`config.mk`:
```
export PLATFORM = ihp-sg13g2
export DESIGN_NAME = frame_draw_sequencer_flat
export DESIGN_NICKNAME = d
export VERILOG_FILES = /design/src/rtl/frame_draw_if.sv /design/src/rtl/frame_draw_sequencer.sv /design/src/flat_wrapper.sv
export SDC_FILE = /design/constraint.sdc
export NUM_CORES = 1
export LEC_CHECK = 0
export BUFFER_PORTS_ARGS = -buffer_cell sg13g2_buf_1
export CORE_MARGIN = 20
export CORE_UTILIZATION = 54
export DETAILED_ROUTE_END_ITERATION = 12
export GPL_TIMING_DRIVEN = 0
export PLACE_DENSITY = 0.89
export SLEW_MARGIN = 10
export SYNTH_ARGS = -nofsm -noshare
export SYNTH_HDL_FRONTEND = slang
export SYNTH_SLANG_ARGS = --single-unit
```
`constraint.sdc`:
```
create_clock -name clk -period 1.5 [get_ports clk]
set_input_delay 0 -clock clk [delete_from_list [all_inputs] [get_ports clk]]
set_output_delay 0 -clock clk [all_outputs]
set_load 0.05 [all_outputs]
```
`src/rtl/frame_draw_if.sv`:
```
// Bus between the frame sequencer and its datapath neighbours:
// primitive ROM address, rasterizer req/ack handshake and depth-memory clear port.
interface frame_draw_if #(
    parameter int ADDR_W     = 4,
    parameter int CLR_ADDR_W = 17,
    parameter int DEPTH_W    = 8
) ();
    logic [ADDR_W-1:0]     rom_addr;
    logic                  raster_req;
    logic                  raster_ack;
    logic                  clr_we;
    logic [CLR_ADDR_W-1:0] clr_addr;
    logic [DEPTH_W-1:0]    clr_data;

    modport master (
        output rom_addr,
        output raster_req,
        input  raster_ack,
        output clr_we,
        output clr_addr,
        output clr_data
    );

    modport slave (
        input  rom_addr,
        input  raster_req,
        output raster_ack,
        input  clr_we,
        input  clr_addr,
        input  clr_data
    );
endinterface

```
`src/rtl/frame_draw_sequencer.sv`:
```
// Z-buffer frame sequencer: key press/release -> depth clear -> primitive issue -> frame_done.
// Optional ack watchdog enabled by defining ACK_TIMEOUT_EN.
module frame_draw_sequencer #(
    parameter int N_PRIM     = 16,
    parameter int ADDR_W     = 4,
    parameter int CLR_WORDS  = 76800,
    parameter int CLR_ADDR_W = 17,
`ifdef ACK_TIMEOUT_EN
    parameter int DEPTH_W    = 8,
    parameter int ACK_TIMEOUT = 4096
`else
    parameter int DEPTH_W    = 8
`endif
) (
    input  logic             clk,
    input  logic             rst,
    input  logic             start_key,
    frame_draw_if.master     bus,
    output logic             busy,
    output logic             frame_done,
    output logic             err
);

    typedef enum logic [2:0] {
        S_IDLE,
        S_ARM,
        S_CLEAR,
        S_REQ,
        S_WAIT_ACK,
        S_WAIT_REL,
        S_NEXT,
        S_DONE
    } state_t;

    localparam logic [ADDR_W-1:0]     PRIM_LAST = ADDR_W'(N_PRIM - 1);
    localparam logic [CLR_ADDR_W-1:0] CLR_LAST  = CLR_ADDR_W'(CLR_WORDS - 1);

    state_t                state, state_nxt;
    logic [ADDR_W-1:0]     rom_addr, rom_addr_nxt;
    logic [CLR_ADDR_W-1:0] clr_addr, clr_addr_nxt;
    logic                  key_p0, key_p1;
    logic                  key_s;
    logic                  timeout;
    logic                  clr_we_c, raster_req_c, busy_c, frame_done_c;

    // Two-flop synchronizer for the raw pushbutton; preset to "released"
    always_ff @(posedge clk or negedge rst) begin
        if (!rst) begin
            key_p0 <= 1'b1;
            key_p1 <= 1'b1;
        end else begin
            key_p0 <= start_key;
            key_p1 <= key_p0;
        end
    end

    assign key_s = key_p1;

    always_ff @(posedge clk or negedge rst) begin
        if (!rst) begin
            state    <= S_IDLE;
            rom_addr <= '0;
            clr_addr <= '0;
        end else begin
            state    <= state_nxt;
            rom_addr <= rom_addr_nxt;
            clr_addr <= clr_addr_nxt;
        end
    end

    always_comb begin
        state_nxt    = state;
        rom_addr_nxt = rom_addr;
        clr_addr_nxt = clr_addr;
        clr_we_c     = 1'b0;
        raster_req_c = 1'b0;
        busy_c       = 1'b1;
        frame_done_c = 1'b0;
        case (state)
            S_IDLE: begin
                busy_c = 1'b0;
                if (!key_s) state_nxt = S_ARM;
            end
            S_ARM: begin
                busy_c = 1'b0;
                if (key_s) begin
                    state_nxt    = S_CLEAR;
                    clr_addr_nxt = '0;
                end
            end
            S_CLEAR: begin
                clr_we_c = 1'b1;
                if (clr_addr == CLR_LAST) begin
                    state_nxt    = S_REQ;
                    clr_addr_nxt = '0;
                    rom_addr_nxt = '0;
                end else begin
                    clr_addr_nxt = clr_addr + 1'b1;
                end
            end
            // A stale ack from the previous primitive must clear before a new request
            S_REQ: begin
                if (!bus.raster_ack) state_nxt = S_WAIT_ACK;
            end
            S_WAIT_ACK: begin
                raster_req_c = 1'b1;
                if (bus.raster_ack || timeout) state_nxt = S_WAIT_REL;
            end
            S_WAIT_REL: begin
                if (!bus.raster_ack || timeout) state_nxt = S_NEXT;
            end
            S_NEXT: begin
                if (rom_addr == PRIM_LAST) begin
                    state_nxt = S_DONE;
                end else begin
                    rom_addr_nxt = rom_addr + 1'b1;
                    state_nxt    = S_REQ;
                end
            end
            S_DONE: begin
                frame_done_c = 1'b1;
                rom_addr_nxt = '0;
                state_nxt    = S_IDLE;
            end
            default: begin
                state_nxt = S_IDLE;
            end
        endcase
    end

`ifdef ACK_TIMEOUT_EN
    localparam int WD_W = (ACK_TIMEOUT > 1) ? $clog2(ACK_TIMEOUT) : 1;
    localparam logic [WD_W-1:0] WD_LAST = WD_W'(ACK_TIMEOUT - 1);

    logic [WD_W-1:0] wdog;
    logic            wdog_hit;
    logic            wd_restart;
    logic            err_q;

    assign wdog_hit   = (wdog == WD_LAST);
    assign wd_restart = (state_nxt != state) &&
                        ((state_nxt == S_WAIT_ACK) || (state_nxt == S_WAIT_REL));
    // Timeout only counts when the awaited ack edge has not arrived this cycle
    assign timeout    = wdog_hit &&
                        (((state == S_WAIT_ACK) && !bus.raster_ack) ||
                         ((state == S_WAIT_REL) &&  bus.raster_ack));

    always_ff @(posedge clk or negedge rst) begin
        if (!rst) begin
            wdog  <= '0;
            err_q <= 1'b0;
        end else begin
            if (wd_restart)     wdog <= '0;
            else if (!wdog_hit) wdog <= wdog + 1'b1;
            if (timeout)        err_q <= 1'b1;
        end
    end

    assign err = err_q;
`else
    assign timeout = 1'b0;
    assign err     = 1'b0;
`endif

    assign bus.rom_addr   = rom_addr;
    assign bus.raster_req = raster_req_c;
    assign bus.clr_we     = clr_we_c;
    assign bus.clr_addr   = clr_addr;
    assign bus.clr_data   = '1;
    assign busy           = busy_c;
    assign frame_done     = frame_done_c;

endmodule
```
`src/flat_wrapper.sv`:
```
// flat-port wrapper written by rule: the top's interface ports become plain ports
module frame_draw_sequencer_flat 
#(
    parameter int N_PRIM     = 16,
    parameter int ADDR_W     = 4,
    parameter int CLR_WORDS  = 76800,
    parameter int CLR_ADDR_W = 17,

    parameter int DEPTH_W    = 8

)
  (clk, rst, start_key, busy, frame_done, err, bus_rom_addr, bus_raster_req, bus_raster_ack, bus_clr_we, bus_clr_addr, bus_clr_data);
  frame_draw_if #(.ADDR_W(ADDR_W), .CLR_ADDR_W(CLR_ADDR_W), .DEPTH_W(DEPTH_W)) bus_i ();
  input  logic clk;
  input  logic rst;
  input  logic start_key;
  output logic busy;
  output logic frame_done;
  output logic err;
  output wire logic [$bits(bus_i.rom_addr)-1:0] bus_rom_addr;
  output wire logic [$bits(bus_i.raster_req)-1:0] bus_raster_req;
  input wire logic [$bits(bus_i.raster_ack)-1:0] bus_raster_ack;
  output wire logic [$bits(bus_i.clr_we)-1:0] bus_clr_we;
  output wire logic [$bits(bus_i.clr_addr)-1:0] bus_clr_addr;
  output wire logic [$bits(bus_i.clr_data)-1:0] bus_clr_data;
  assign bus_rom_addr = bus_i.rom_addr;
  assign bus_raster_req = bus_i.raster_req;
  assign bus_i.raster_ack = bus_raster_ack;
  assign bus_clr_we = bus_i.clr_we;
  assign bus_clr_addr = bus_i.clr_addr;
  assign bus_clr_data = bus_i.clr_data;
  frame_draw_sequencer #(.N_PRIM(N_PRIM), .ADDR_W(ADDR_W), .CLR_WORDS(CLR_WORDS), .CLR_ADDR_W(CLR_ADDR_W), .DEPTH_W(DEPTH_W)) u_core (.clk(clk), .rst(rst), .start_key(start_key), .bus(bus_i), .busy(busy), .frame_done(frame_done), .err(err));
endmodule
```
==> run metrics, run 1 <==
run status complete, no violations; boundary pin count 38; cell count of the worst hold path 0; Static Leak 98.22 nW; overall overflow remaining after global route 0; final critical path time including I/O delays and setup 1.425 ns; count of antenna-violating nets left after detailed routing 0; final worst clock skew 0.005037 ns; Die Span X 109.6 um; sink count of the clock tree 26; primary flip-flop cell chosen by synthesis mapping sg13g2_dfrbpq_1; critical path peak fanout 8; top cells by count, synth sg13g2_o21ai_1 (32), sg13g2_dfrbpq_1 (26), sg13g2_nor2_1 (17), sg13g2_a21oi_1 (16), sg13g2_nand2_1 (14); final HPWL from detailed placement 4030 um; first-pass GRT wire length 8690 um; number of DRC markers in iteration 0 87; core area 4442 sq um; hold violation total from the final report 0; cell-internal power 1.358 mW; number of max-fanout violations in the final report 0; max-slew violation count 0; number of tap instances 0; switching component of the power 0.7778 mW; worst min-delay path class register to register; number of cells in the design after placement 222; Finished Core Util 68.75%; Avg Cell Area, Syn 14.77 sq um; switching part of the total 36.42%; largest net degree at the start of global routing 9; CTS H-tree depth 2; depth of the most critical reg-to-reg path 7; leading area contributor after synthesis sg13g2_dfrbpq_1; worst voltage drop across the vdd grid 0.004343 V; share of final-layout standard cells stronger than drive strength 1 6.009%; period utilisation layout 94.99%; Final Cell Area 3054 sq um; Longest Clk Path Bufs 2; Die Outline Area 12010 sq um; floorplan row count 17; global placer's final weighted congestion 0.5149; max_slew headroom 80.66%; count of input and output buffers 28; required time at the endpoint of the critical path 1.60 ns; total of flip-flops plus latches after synthesis 26; Clock Latency Late Sink 0.21 ns; total of max-cap violations 0; number of design rule violations left after detail routing 0; cell at the root of the clock tree sg13g2_buf_2; routed via count divided by cell count 5.841; ant diodes 0; Seq/Total Area, Yosys 48.72%; initial antenna violation count 0; routed length per placed instance 22.50 um; First-pass DRT Iterations 4; TritonCTS Buffers 5; endpoint class of the critical path register; via count of the first global-routing pass 1389; clock tree from TritonCTS built; relative contribution of combinational cells to total power 35.1%; final net count 237; P per Cell Area 699.4 nW/um^2; via count 1361; part of the power in the clock network 10.1%; combined area of all synthesized cells 2615 sq um; Yosys top cell area share 48.72%; starting utilization of the core area 58.86%; top cells by area in the synthesized netlist sg13g2_dfrbpq_1 (49%), sg13g2_o21ai_1 (11%), sg13g2_a21oi_1 (5.6%); power after layout 2.136 mW; CTS clk-pin slew, worst paths 0.08 ns; Die Height 109.6 um; area growth from synthesis to final layout 16.79%; startpoint of the most critical register-to-register path u_core.bus.clr_addr[1]; yosys synthesis warning count 1; setup slack after placement 0.02342 ns; slew at the pin with the worst max-slew slack 0.4850 ns; startpoint type of the worst setup path register; critical path class register to register; critical path arrival 1.53 ns; GRT Util Overall 6.455%; endpoints failing setup 0; register share of total power 54.8%; cells after synthesis 177; Critical path origin u_core.bus.clr_addr[1]; count leader, synth sg13g2_o21ai_1; wire length after detailed routing 5242 um; post-route non-filler standard cell count 233; area of placed instances 2941 sq um; number of different library cells in the post-synthesis netlist 26; worst setup margin 0.07518 ns; startpoint of the lowest-slack hold path u_core.key_p0; Max Fclk 701.8 MHz
## area by class of cell
type | count | area [sq um]
Tie cell | 9 | 65.32
Sequential cell | 26 | 1274
Timing Repair Buffer | 42 | 328.4
Clock inverter | 2 | 10.89
Inverter | 10 | 54.43
Buffer | 15 | 128.8
Fill cell | 232 | 1388
Multi-Input combinational cell | 124 | 1147
Clock buffer | 5 | 45.36
## flip-flops by register name, summed over array words and instances (netlist names)
name,cells
u_core.key_p0,1
u_core.key_p1,1
u_core.bus.rom_addr,4
u_core.bus.clr_addr,17
u_core.state,3
## critical path, cell delays in order, from the launching register on
cell	delay [ns]
sg13g2_dfrbpq_1	0.27
sg13g2_nand3_1	0.19
sg13g2_nor4_2	0.25
sg13g2_buf_8	0.14
sg13g2_buf_1	0.17
sg13g2_nand2_2	0.09
sg13g2_a21oi_1	0.11
sg13g2_a21o_1	0.09
## logic make-up (layout without fill, tap and decap cells)
logic type,after synthesis,count (layout),synth area share [%]
buf+inv,25,74,7.009
simple gates,67,67,22.42
mux,1,1,0.6940
compound gates,56,56,20.61
flops,26,26,48.72
other cells,2,9,0.5552
## metal layers
layer	wire [um]	vias up	track usage (%)
Metal5	0	-	0
Metal4	74	0	0
Metal3	2296	23	9.760
Metal2	2871	612	16.98
Metal1	-	726	-
## power groups by stage
| stage | Sequential [mW] | Combinational (mW) | Clock (mW) |
|---|---|---|---|
| after detailed placement | 1.19 | 0.727 | 0 |
| after CTS | 1.17 | 0.736 | 0.223 |
| after global routing | 1.18 | 0.823 | 0.246 |
| final | 1.17 | 0.749 | 0.216 |
| after global placement | 1.18 | 0.684 | 0 |
| after floorplan | 1.28 | 0.423 | 0 |
## final timing paths
kind                       slack [ns]                      end
setup / recovery                 0.08          u_core.state[0]
hold / removal                   0.21            u_core.key_p1
setup reg to reg                 0.08          u_core.state[0]
hold reg to reg                  0.21            u_core.key_p1
max in group asynchronous        1.11  u_core.bus.clr_addr[11]
min in group asynchronous        0.24   u_core.bus.rom_addr[0]
## repair_timing
| action | 4_1_cts | 5_1_grt |
|---|---|---|
| pin swaps | 0 | 1 |
| hold buffers | 2 | 0 |
| setup endpoints to repair | 1 | 13 |
| setup buffers | 0 | 2 |
| gates resized for setup | 1 | 3 |
| hold endpoints to repair | 2 | 0 |
## through the flow
step,hold slack [ns],TNS [ns]
after global routing,0.2244,-0.008899
final,0.2099,0
after floorplan,0.05084,0
after global placement,0.1068,0
after detailed placement,0.1097,0
after CTS,0.2111,0
## layout by cell type, fill, tap and decap left out, types with 2 or more instances in the layout
master	count
sg13g2_buf_1	49
sg13g2_o21ai_1	32
sg13g2_dfrbpq_1	26
sg13g2_nor2_1	17
sg13g2_a21oi_1	16
sg13g2_nand2_1	13
sg13g2_inv_1	12
sg13g2_buf_2	10
sg13g2_nand3_1	10
sg13g2_tiehi	8
sg13g2_and2_1	6
sg13g2_nand2b_1	5
sg13g2_a21o_1	5
sg13g2_nor3_1	3
sg13g2_nand4_1	3
sg13g2_nand2_2	2
sg13g2_nor4_1	2
sg13g2_nand3b_1	2
sg13g2_a221oi_1	2
sg13g2_nor2b_1	2
sg13g2_dlygate4sd3_1	2
No activity file was read; power rests on OpenSTA's default activity.
==> run 2: changes to the inputs <==
--- a/config.mk
+++ b/config.mk
@@ -6,7 +6,7 @@
 export NUM_CORES = 1
 export LEC_CHECK = 0
 export BUFFER_PORTS_ARGS = -buffer_cell sg13g2_buf_1
-export CORE_MARGIN = 20
+export CORE_MARGIN = 22
 export CORE_UTILIZATION = 54
 export DETAILED_ROUTE_END_ITERATION = 12
 export GPL_TIMING_DRIVEN = 0
==> run metrics, run 2 (synthesis gave the netlist of run 1 again) <==
via count of the first global-routing pass 1324 (-4.7%); initial antenna violation count 0 (unchanged); boundary pin count 38 (unchanged); cell at the root of the clock tree sg13g2_buf_2; cell occurring most often along the worst timing path sg13g2_o21ai_1; routed length per placed instance 22.51 um (about the same); worst flop-to-flop path endpoint u_core.bus.clr_addr[7]; final critical path time including I/O delays and setup 1.349 ns (-0.07536 ns); hold violation total from the final report 0 (unchanged); Longest Clk Path Bufs 2 (unchanged); setup repair after global routing missed its margin no; worst stage delay on the critical path 0.26 ns (about the same); sink count of the clock tree 26 (unchanged); worst voltage drop across the vdd grid 0.01004 V (+130%); setup slack after placement -0.01870 ns (-0.04213 ns); core area 4703 sq um (+5.9%); CTS clk-pin slew, worst paths 0.07 ns (about the same); slew at the pin with the worst max-slew slack 0.4287 ns (-0.05630 ns); post-route non-filler standard cell count 233 (unchanged); register name with the most flops u_core.bus.clr_addr; number of design rule violations left after detail routing 0 (unchanged); endpoint class of the critical path register; GRT Util Overall 5.701% (-0.75 points); Final Cell Area 3055 sq um (about the same); total of max-cap violations 0 (unchanged); final net count 237 (unchanged); number of cells in the design after placement 222 (unchanged); final worst clock skew 0.005657 ns (+0.0006201 ns); First-pass DRT Iterations 4 (unchanged); worst min-delay path class primary input to register; via count 1372 (+0.81%); Die Span X 113.6 um (+3.7%); number of max-fanout violations in the final report 0 (unchanged); endpoints failing setup 0 (unchanged); period utilisation layout 89.96% (-5.0 points); Critical path origin u_core.state[1]; most common cell after layout, fill and taps aside sg13g2_buf_1; capturing instance or port of the critical path u_core.bus.clr_addr[7]; worst-path cell with the longest stage delay sg13g2_dfrbpq_1; final HPWL from detailed placement 3970 um (-1.5%); area growth from synthesis to final layout 16.86% (about the same); run status complete, no violations; wire length after detailed routing 5244 um (about the same); Die Height 113.6 um (+3.7%); required time at the endpoint of the critical path 1.58 ns (-0.02 ns); critical path arrival 1.43 ns (-0.10 ns); startpoint of the most critical register-to-register path u_core.state[1]; count of input and output buffers 28 (unchanged); flip-flop count of the largest register, all copies and words added 17 (unchanged); Die Outline Area 12900 sq um (+7.4%); CTS H-tree depth 2 (unchanged); max_slew headroom 82.90% (+2.2 points); TritonCTS Buffers 5 (unchanged); global placer's final weighted congestion 0.5073 (-1.5%); slack of the worst reg-to-reg path 0.15 ns (+0.08 ns); worst setup margin 0.1505 ns (+0.07536 ns); area of placed instances 2941 sq um (unchanged); clock tree from TritonCTS built; count of antenna-violating nets left after detailed routing 0 (unchanged); startpoint type of the worst setup path register; critical path class register to register; starting utilization of the core area 55.59% (-3.3 points); depth of the most critical reg-to-reg path 8 (+1); leading cell types in the layout, fill and taps excluded sg13g2_buf_1 (49), sg13g2_o21ai_1 (32), sg13g2_dfrbpq_1 (24); critical path peak fanout 8 (unchanged); P per Cell Area 706.8 nW/um^2 (+1.1%); share of final-layout standard cells stronger than drive strength 1 7.296% (+1.3 points); ant diodes 0 (unchanged); first-pass GRT wire length 7992 um (-8.0%); Static Leak 115.3 nW (+17%); Largest regs u_core.bus.clr_addr: 17 flops, u_core.bus.rom_addr: 4 flops, u_core.state: 3 flops; Cell Chain, Critical Path inv_1, nor2_1, o21ai_1, buf_1, buf_1, buf_2, o21ai_1, o21ai_1; fillers 247 (+6.5%); Clock Latency Late Sink 0.21 ns (about the same); largest net degree at the start of global routing 9 (unchanged); number of tap instances 0 (unchanged); floorplan row count 18 (+1); power after layout 2.159 mW (+1.1%); overall overflow remaining after global route 0 (unchanged); Max Fclk 741.0 MHz (+5.6%); max-slew violation count 0 (unchanged); number of DRC markers in iteration 0 88 (+1.1%); routed via count divided by cell count 5.888 (+0.81%)
run 2: final cells by class:
type | instances | area [sq um] | area share, %
Clock inverter | 2 | 10.89 | 0.3563
Sequential cell | 26 | 1277 | 41.81
Clock buffer | 5 | 45.36 | 1.485
Multi-Input combinational cell | 124 | 1147 | 37.53
Inverter | 10 | 54.43 | 1.781
Buffer | 15 | 128.8 | 4.216
Tie cell | 9 | 65.32 | 2.138
Timing Repair Buffer | 42 | 326.6 | 10.69
run 2: power breakdown:
group | switching [mW] | internal, mW | total, mW
Clock | 0.140 | 0.0711 | 0.212
Sequential | 0.102 | 1.08 | 1.18
Combinational | 0.541 | 0.225 | 0.766
run 2: layer usage:
layer   routed length, um  up-vias  global-route usage (%)  share of wire, %
Metal1                  -      726                       -                 -
Metal2               2624      600                   13.98                50
Metal3               2393       44                   9.151                46
Metal4                222        2                  0.3456               4.2
Metal5                  5        -                       0             0.095
run 2: what timing repair did:
action                                  in CTS  in global routing
endpoints found under the hold margin        1                  0
cloned                                       0                  0
pin swaps                                    0                  1
endpoints found under the setup margin       6                 10
setup buffers                                0                  3
gates resized for setup                      5                  3
hold buffers                                 1                  0
run 2: stage by stage:
| stage | utilization (%) | hold WS [ns] | TNS [ns] |
|---|---|---|---|
| 2_1_floorplan | - | 0.05084 | 0 |
| 3_3_place_gp | 61.00 | 0.1095 | 0 |
| 3_5_place_dp | 62.54 | 0.1081 | -0.03034 |
| 4_1_cts | 64.39 | 0.01137 | 0 |
| 5_1_grt | 64.97 | 0.01330 | 0 |
| 6_report | 64.97 | 0.01418 | 0 |
run 2: worst max-delay path, delay by kind of cell, from the launching register on:
| kind | cells | cell delay (ns) |
|---|---|---|
| AOI/OAI and AO/OA | 3 | 0.23 |
| DFF | 1 | 0.26 |
| and+or+nand+nor | 1 | 0.08 |
| buffers and inverters | 4 | 0.64 |
run 2: worst min-delay path by stage:
stage	start	endpoint	slack [ns]	cells after the start
2_1_floorplan	start_key	u_core.key_p0	0.05	1
3_3_place_gp	start_key	u_core.key_p0	0.11	2
3_5_place_dp	start_key	u_core.key_p0	0.11	2
4_1_cts	bus_raster_ack	u_core.state[2]	0.01	3
5_1_grt	bus_raster_ack	u_core.state[2]	0.01	3
6_report	bus_raster_ack	u_core.state[2]	0.01	3
